==> src/rtl/univ_shift_reg.sv <==
// Parametrised universal shift register: hold, logical/arithmetic shift, rotate,
// parallel load and clear, with a word counter and a registered word-complete pulse.
module univ_shift_reg #(
  parameter int WIDTH = 4,
  parameter int CW    = $clog2(WIDTH + 1)
) (
  input  logic             clk,
  input  logic             reset,
  input  logic             en,
  input  logic [2:0]       mode,
  input  logic             sin_r,
  input  logic             sin_l,
  input  logic [WIDTH-1:0] pin,
  output logic [WIDTH-1:0] pout,
  output logic             sout_r,
  output logic             sout_l,
  output logic [CW-1:0]    cnt,
  output logic             done
);

  localparam logic [2:0] MODE_HOLD  = 3'b000;
  localparam logic [2:0] MODE_SHR   = 3'b001;
  localparam logic [2:0] MODE_SHL   = 3'b010;
  localparam logic [2:0] MODE_ROR   = 3'b011;
  localparam logic [2:0] MODE_ROL   = 3'b100;
  localparam logic [2:0] MODE_LOAD  = 3'b101;
  localparam logic [2:0] MODE_ASR   = 3'b110;
  localparam logic [2:0] MODE_CLEAR = 3'b111;

  localparam logic [CW-1:0] LAST_CNT = CW'(WIDTH - 1);
  localparam logic [CW-1:0] CNT_ONE  = CW'(1);

  logic [WIDTH-1:0] q_r;
  logic [WIDTH-1:0] q_next_s;
  logic [CW-1:0]    cnt_r;
  logic [CW-1:0]    cnt_next_s;
  logic             done_r;
  logic             done_next_s;
  logic             shift_op_s;
  logic             restart_s;

  // Datapath next-state and operation classification.
  always_comb begin
    q_next_s   = q_r;
    shift_op_s = 1'b0;
    restart_s  = 1'b0;
    if (en) begin
      case (mode)
        MODE_HOLD:  q_next_s = q_r;
        MODE_SHR: begin
          q_next_s   = {sin_r, q_r[WIDTH-1:1]};
          shift_op_s = 1'b1;
        end
        MODE_SHL: begin
          q_next_s   = {q_r[WIDTH-2:0], sin_l};
          shift_op_s = 1'b1;
        end
        MODE_ROR: begin
          q_next_s   = {q_r[0], q_r[WIDTH-1:1]};
          shift_op_s = 1'b1;
        end
        MODE_ROL: begin
          q_next_s   = {q_r[WIDTH-2:0], q_r[WIDTH-1]};
          shift_op_s = 1'b1;
        end
        MODE_LOAD: begin
          q_next_s  = pin;
          restart_s = 1'b1;
        end
        MODE_ASR: begin
          q_next_s   = {q_r[WIDTH-1], q_r[WIDTH-1:1]};
          shift_op_s = 1'b1;
        end
        MODE_CLEAR: begin
          q_next_s  = {WIDTH{1'b0}};
          restart_s = 1'b1;
        end
        default: q_next_s = q_r;
      endcase
    end else begin
      q_next_s = q_r;
    end
  end

  // Word counter: wraps on the WIDTH-th shift and raises done for one cycle.
  always_comb begin
    cnt_next_s  = cnt_r;
    done_next_s = 1'b0;
    if (shift_op_s) begin
      if (cnt_r == LAST_CNT) begin
        cnt_next_s  = {CW{1'b0}};
        done_next_s = 1'b1;
      end else begin
        cnt_next_s  = cnt_r + CNT_ONE;
        done_next_s = 1'b0;
      end
    end else if (restart_s) begin
      cnt_next_s  = {CW{1'b0}};
      done_next_s = 1'b0;
    end else begin
      cnt_next_s  = cnt_r;
      done_next_s = 1'b0;
    end
  end

  // State registers; reset dominates en and mode and abandons any partial word.
  always_ff @(posedge clk) begin
    if (reset) begin
      q_r    <= {WIDTH{1'b0}};
      cnt_r  <= {CW{1'b0}};
      done_r <= 1'b0;
    end else begin
      q_r    <= q_next_s;
      cnt_r  <= cnt_next_s;
      done_r <= done_next_s;
    end
  end

  assign pout   = q_r;
  assign sout_r = q_r[0];
  assign sout_l = q_r[WIDTH-1];
  assign cnt    = cnt_r;
  assign done   = done_r;

endmodule

==> config.mk <==
export PLATFORM = ihp-sg13g2
export DESIGN_NAME = univ_shift_reg
export DESIGN_NICKNAME = d
export VERILOG_FILES = /design/src/rtl/univ_shift_reg.sv
export SDC_FILE = /design/constraint.sdc
export NUM_CORES = 1
export LEC_CHECK = 0
export BUFFER_PORTS_ARGS = -buffer_cell sg13g2_buf_2
export CORE_AREA = 18 18 81 84
export CTS_CLUSTER_SIZE = 6
export DETAILED_ROUTE_END_ITERATION = 16
export DIE_AREA = 0 0 99 102
export MAX_ROUTING_LAYER = Metal4
export SLEW_MARGIN = 0
export SYNTH_ARGS = -nofsm -noshare
export SYNTH_HDL_FRONTEND = slang
export SYNTH_SLANG_ARGS = --single-unit
==> constraint.sdc <==
create_clock -name clk -period 0.9 [get_ports clk]
set_input_delay 0.135 -clock clk [delete_from_list [all_inputs] [get_ports clk]]
set_output_delay 0.135 -clock clk [all_outputs]
set_load 0.03 [all_outputs]
==> impl_metrics.ini, run 1 <==
[worst_setup_path]
path_class = reg -> reg
rr_worst_depth = 4
worstPathArrival_ns = 0.79
cp-start-kind = flop
cp-end-kind = flop
required_ns = 0.91
r2r_slack_ns = 0.12
cp_max_fo = 5

[sta]
fmax_ghz = 1.28
setup_viol = 0
maxSlewViolCount = 0
worstMarginPinSlew_ns = 0.146
min_period_over_period_pct = 86.8
slew_headroom_pct = 94.2
final.min_clock_period_ns = 0.781
fin_worst_skew_ns = 0.00214
rsz0062_at_grt = false
hold_viol = 0
holdWs_ns = 0.169
fin_ws_ns = 0.119
drv_fanout = 0
setup-tns-final_ns = 0

[route]
antenna_left = 0
drc = 0
avgRoutedWirePerCell_um = 21.4
avgViaCountPerCell = 5.50
drt-total-wl_um = 2090
first_iter_violations = 21
via_count = 539
firstDrtPassIters = 4

[clocking]
cts_sinks = 8
cts_buffers = 3
cts_resized = 0
path_clk_slew_ns = 0.05
cts_root_buf = buf_2
cts-htree-levels = 1
cts_hold_buf = 0
cts_setup_buffers = 0
clock_latency_ns = 0.15
cts_max_path_buffers = 2
cts_tree = built

[synth]
avgSynthCellArea_sq_um = 15.1
netlist_instances = 65
synth_area_leaders = dfrbpq_1 40%, a21oi_1 6.5%, a221oi_1 5.9%
synth_top_area_cell = dfrbpq_1
ys_seq_elements = 8
ys_types = 23
synth.top_cell.area_share_pct = 39.9
synth_area_sq_um = 983
ys_warn_count = 1
synth_seq_area_share_pct = 39.9

[global_route]
grt-ovfl-total = 0
grt_pass1_vias = 571
antenna_found_initial = 0
grt_pass1_wl_um = 3540
grt_max_degree = 9
grt_use_total_pct = 4.36

[die]
tapCellCount = 0
boundaryPins = 22
rows = 17
fp.dieH_um = 102
coreArea_sq_mm = 0.00401
die_x_um = 99
dieArea_sq_mm = 0.0101
initial_core_util_pct = 24.5

[power_and_ir_drop]
p_comb_share_pct = 18.3
power_density_mw_per_mm2 = 660
finalPower_uw = 800
switching_share_pct = 21.5
p_clk_share_pct = 17.6
switchingPower_uw = 172
peakVddDrop_mv = 1.88
pwr-share-seq_pct = 64.1
internal-power_uw = 628
p_leak_uw = 0.178

[placement]
place_congestion = 0.544
dp_hpwl_um = 1740
pre_cts_ws_ns = 0.0201
io_buffers = 21

[cells_and_area]
syn2layout_area_growth_pct = 23.2
nFillCells = 280
drive_above_1_share_pct = 28.6
insertedDiodeCount = 0
layout.nets = 112

[worst_hold_path]
hold_path.class = in -> reg
min_path_cells = 2

[status]
status = finished, final reports clean

[flow_run]
maxCapViolCount = 0
Yosys cell counts, drive strengths merged:
master	count
or3	1
mux2	2
buf	4
nand2b	4
nor3	2
or2	1
o21ai	4
tiehi	1
inv	6
a22oi	2
nor2	5
xnor2	1
nor2b	3
a221oi	4
nor4	3
dfrbpq	8
a21oi	7
nand3	2
nand2	5
metal layers:
metal	part of all wire, %	GRT usage (%)	routed length (um)
Metal3	38	4.27	798
Metal5	0	-	0
Metal4	3.3	0.141	70
Metal2	59	8.70	1230
sequential cells by signal, summed over array words and instances (netlist names):
name and flops:
cnt 3, done 1, pout 4
power by group through the flow:
stage	combinational (uW)	clock (uW)	sequential, uW
floorplan	84.3	0	534
global placement	144	0	520
detailed placement	145	0	520
CTS	146	147	513
global route	162	161	514
finish	146	141	513
cell usage in the layout, fill, tap and decap left out, types with 2 or more instances in the layout:
| master | count |
|---|---|
| a22oi_1 | 2 |
| nor2_1 | 5 |
| buf_2 | 24 |
| nand3_1 | 2 |
| nor4_1 | 3 |
| o21ai_1 | 4 |
| dfrbpq_1 | 8 |
| inv_1 | 6 |
| nor2b_1 | 3 |
| buf_1 | 6 |
| nand2b_1 | 4 |
| nand2_1 | 3 |
| a221oi_1 | 4 |
| tiehi | 8 |
| nor3_1 | 2 |
| nand2_2 | 2 |
| a21oi_1 | 7 |
path summary, 6_finish.rpt:
| kind | from | endpoint |
|---|---|---|
| hold reg to reg | cnt[2] | done |
| hold / removal | reset | cnt[0] |
| setup / recovery | pout[3] | pout[0] |
| setup reg to reg | pout[3] | pout[0] |
per-stage QoR:
| stage | utilization, % | cells | cell area [sq um] |
|---|---|---|---|
| after floorplan | - | 72 | 1030 |
| after global placement | 29.5 | 95 | 1180 |
| after detailed placement | 29.5 | 95 | 1180 |
| after CTS | 30.2 | 98 | 1210 |
| after global routing | 30.2 | 98 | 1210 |
| final | 30.2 | 98 | 1210 |
cell families (layout without fill, tap and decap cells):
logic type	count (synthesis)	count (layout)	synth area share, %
xor+xnor	1	1	1.48
other cells	1	8	0.738
simple gates	26	26	24.0
buf+inv	10	36	11.8
flops	8	8	39.9
mux	2	2	3.87
compound gates	17	17	18.3
final cells by class:
cell class	count	area, sq um	share of cell area (%)
repair buffers	27	234	19.3
flip-flops and latches	8	392	32.3
clock buffers	3	27.2	2.25
tie cells	8	58.1	4.79
multi-input cells	46	468	38.6
inverters	6	32.7	2.69
worst max-delay path, stage by stage, from the launching register on:
cell and delay [ns]:
dfrbpq_1 0.23, nand2b_1 0.07, o21ai_1 0.06, a22oi_1 0.09, a221oi_1 0.18
Power figures use the tool's default switching activity.
==> inputs of run 2 (changes only) <==
Settings changed: BUFFER_PORTS_ARGS -buffer_cell sg13g2_buf_2 to -buffer_cell sg13g2_buf_4.
==> impl_metrics.ini, run 2 (synthesized netlist as in run 1, its figures left out) <==
[worst_hold_path]
whs_endpoint = cnt[0]
min_path_cells = 2
hold_path.class = in -> reg
hp-start = reset

[cells_and_area]
nFillCells = 282
mostFrequentLayoutCells = 21 x buf_4, 8 x dfrbpq_1, 8 x tiehi
mostFrequentLayoutCell = buf_4
layout.nets = 113
final_util_pct = 33.3
drive_above_1_share_pct = 28.3
largest_register_ffs = 4
syn2layout_area_growth_pct = 35.6
insertedDiodeCount = 0

[die]
boundaryPins = 22
initial_core_util_pct = 24.5
coreArea_sq_mm = 0.00401
dieArea_sq_mm = 0.0101
rows = 17
fp.dieH_um = 102
tapCellCount = 0
die_x_um = 99

[global_route]
grt-ovfl-total = 0
antenna_found_initial = 0
grt_use_total_pct = 4.33
grt_pass1_wl_um = 3430
grt_max_degree = 9
grt_pass1_vias = 534

[power_and_ir_drop]
power_density_mw_per_mm2 = 611
p_leak_uw = 0.172
pwr-share-seq_pct = 63.0
switchingPower_uw = 165
p_clk_share_pct = 16.3
p_comb_share_pct = 20.7
internal-power_uw = 650
peakVddDrop_mv = 2.31
switching_share_pct = 20.2

[sta]
hold_viol = 0
maxSlewViolCount = 0
worstMarginPinSlew_ns = 0.154
rsz0062_at_grt = false
setup_viol = 0
fmax_ghz = 1.37
final.min_clock_period_ns = 0.732
fin_ws_ns = 0.168
drv_fanout = 0
fin_worst_skew_ns = 0.0000433
holdWs_ns = 0.148
setup-tns-final_ns = 0
slew_headroom_pct = 93.9
min_period_over_period_pct = 81.3

[status]
status = finished, final reports clean

[worst_setup_path]
required_ns = 0.76
r2r_slack_ns = 0.20
cp_max_fo = 4
worst_path_dominant_cell_family = buffers and inverters
cp-end-kind = output port
cp-start-kind = flop
crit_slowest_cell = dfrbpq_1
r2r_end = pout[2]
critPathBufInv = 2
startpoint = pout[0]
path_class = reg -> out
r2r_start = pout[1]
slowest_delay_ns = 0.19
crit_chain = buf_1, buf_4
worstPathArrival_ns = 0.60
rr_worst_depth = 3

[route]
avgViaCountPerCell = 5.42
first_iter_violations = 56
metal4WireLength_um = 21
avgRoutedWirePerCell_um = 21.1
drt-total-wl_um = 2090
antenna_left = 0
via_count = 537
firstDrtPassIters = 4
wl_metal3_um = 794
drc = 0
drt-metal2-wl_um = 1270

[placement]
place_congestion = 0.544
pre_cts_ws_ns = 0.0397
dp_hpwl_um = 1810
io_buffers = 21

[clocking]
cts_tree = built
cts_max_path_buffers = 2
cts_sinks = 8
cts_root_buf = buf_2
clock_latency_ns = 0.15
cts_hold_buf = 0
cts_buffers = 3
path_clk_slew_ns = 0.04
cts_setup_buffers = 0
cts-htree-levels = 1
cts_resized = 0

[flow_run]
maxCapViolCount = 0
-- run 2: worst max path at each step --
stage                    to  cells after the start
global route         sout_r                      2
floorplan           pout[3]                      4
detailed placement  pout[2]                      6
global placement    pout[2]                      5
CTS                  sout_r                      2
finish               sout_r                      2
-- run 2: area by class of cell --
class	instances	area, sq um	area share [%]
Timing Repair Buffer	28	356	26.7
Tie cell	8	58.1	4.35
Clock buffer	3	27.2	2.04
Sequential cell	8	392	29.4
Inverter	6	32.7	2.45
Multi-Input combinational cell	46	468	35.1
-- run 2: worst reg2reg max path: cells and delay by family (launching register included) --
family | cells | stage delay (ns)
DFF | 1 | 0.23
and+or+nand+nor | 1 | 0.11
AOI/OAI and AO/OA | 2 | 0.23
-- run 2: power groups by stage --
stage	Combinational (uW)	Clock [uW]	Sequential, uW
floorplan	84.3	0	534
global placement	169	0	520
detailed placement	169	0	520
CTS	170	137	514
global route	185	150	515
finish	169	133	513
-- run 2: per-layer routing --
layer	global-route usage, %	vias up	share of wire [%]
Metal5	-	-	0
Metal4	0	0	1.0
Metal3	4.12	9	38
Metal2	8.93	235	61
Metal1	-	293	-
-- run 2: metrics by stage --
stage	cells	area [sq um]	power (uW)
after floorplan	72	1030	618
after global placement	96	1310	689
after detailed placement	96	1310	690
after CTS	99	1330	821
after global routing	99	1330	851
final	99	1330	815
==> inputs of run 3 (changes only) <==
Clock period 0.9 ns to 0.8 ns, I/O delays scaled along.
==> impl_metrics.ini, run 3 (synthesized netlist as in run 1, its figures left out) <==
[sta]
min_period_over_period_pct = 88.8
fmax_ghz = 1.41
drv_fanout = 0
final.min_clock_period_ns = 0.710
fin_worst_skew_ns = 0.00314
fin_ws_ns = 0.0900
setup_viol = 0
slew_headroom_pct = 93.0
worstMarginPinSlew_ns = 0.174
hold_viol = 0
maxSlewViolCount = 0
rsz0062_at_grt = false
holdWs_ns = 0.121

[die]
initial_core_util_pct = 24.5
fp.dieH_um = 102
tapCellCount = 0
coreArea_sq_mm = 0.00401
die_x_um = 99
boundaryPins = 22
rows = 17
dieArea_sq_mm = 0.0101

[route]
antenna_left = 0
first_iter_violations = 27
drt-total-wl_um = 2160
avgViaCountPerCell = 5.54
firstDrtPassIters = 3
drc = 0
via_count = 554
avgRoutedWirePerCell_um = 21.6

[worst_setup_path]
r2r_end = pout[0]
cp-start-kind = flop
r2r_slack_ns = 0.09
rr_worst_depth = 4
required_ns = 0.68
worstPathArrival_ns = 0.59
cp-end-kind = output port
r2r_start = pout[3]
path_class = reg -> out
cp_max_fo = 4

[power_and_ir_drop]
p_leak_uw = 0.172
peakVddDrop_mv = 2.76
p_comb_share_pct = 21.2
finalPower_uw = 933
switchingPower_uw = 195
switching_share_pct = 20.9
internal-power_uw = 737
pwr-share-seq_pct = 62.1
power_density_mw_per_mm2 = 687
p_clk_share_pct = 16.8

[flow_run]
maxCapViolCount = 0

[cells_and_area]
mostFrequentLayoutCell = buf_4
largest_register_ffs = 4
drive_above_1_share_pct = 30.0
mostFrequentLayoutCells = 21 x buf_4, 8 x tiehi, 7 x a21oi_1, 7 x dfrbpq_1, 7 x buf_1
final_area_sq_mm = 0.00136
syn2layout_area_growth_pct = 38.2
insertedDiodeCount = 0
layout.nets = 114

[global_route]
antenna_found_initial = 0
grt-ovfl-total = 0
grt_max_degree = 9
grt_pass1_vias = 593
grt_pass1_wl_um = 3610
grt_use_total_pct = 4.55

[worst_hold_path]
min_path_cells = 2
hp-start = reset
whs_endpoint = cnt[1]
hold_path.class = in -> reg

[clocking]
clock_latency_ns = 0.15
cts_tree = built
cts_buffers = 3
cts_root_buf = buf_2
cts-htree-levels = 1
cts_sinks = 8
cts_hold_buf = 0
path_clk_slew_ns = 0.05
cts_max_path_buffers = 2

[placement]
placed_area_sq_mm = 0.00133
pre_cts_ws_ns = -0.0689
place_congestion = 0.544
dp_hpwl_um = 1820
io_buffers = 21

[status]
status = finished, final reports clean
run 3: cell types whose count changed in the layout (fill, tap and decap cells not counted):
cell,previous run,this run
dfrbpq_2,0,1
buf_8,0,1
dfrbpq_1,8,7
run 3: per-stage QoR:
stage / util [%] / TNS [ns] / cells
after floorplan: - / 0 / 72
after global placement: 33.2 / -0.0706 / 97
after detailed placement: 33.2 / -0.189 / 97
after CTS: 33.8 / 0 / 100
after global routing: 33.9 / 0 / 100
final: 33.9 / 0 / 100
run 3: what timing repair did:
| item | in CTS | in global routing |
|---|---|---|
| setup buffers | 0 | 0 |
| endpoints found under the setup margin | 0 | 1 |
| resized for setup | 0 | 1 |
| endpoints found under the hold margin | 0 | 0 |
run 3: final cells by class:
type	count	area [sq um]
clock buffer	3	27.2
fill	274	2650
inverter	6	32.7
multi-input combinational	46	468
sequential	8	394
tie	8	58.1
timing repair buffer	29	379
run 3: power by group through the flow:
stage | Sequential [uW] | Combinational, uW | Clock (uW)
3_5_place_dp | 585 | 197 | 0
2_1_floorplan | 601 | 94.8 | 0
6_report | 579 | 198 | 156
3_3_place_gp | 586 | 195 | 0
4_1_cts | 578 | 198 | 165
5_1_grt | 580 | 216 | 180
run 3: routing by layer:
| layer | wire [um] | GRT usage, % | vias to the layer above |
|---|---|---|---|
| Metal2 | 1270 | 8.46 | 238 |
| Metal3 | 858 | 5.05 | 16 |
| Metal1 | - | - | 300 |
| Metal4 | 28 | 0 | 0 |
| Metal5 | 0 | - | - |
run 3: how the worst max path moves through the flow:
stage                    to  cells past startpoint  startpoint
global route        pout[0]                      4     pout[3]
finish               sout_r                      2     pout[0]
CTS                 pout[0]                      4     pout[3]
global placement    pout[0]                      5     mode[1]
detailed placement  pout[0]                      5     mode[1]
floorplan           pout[3]                      4     pout[0]
run 3: critical path, cell delays in order, from the launching register on:
cell      delay [ns]
dfrbpq_1        0.19
buf_1           0.11
buf_4           0.13
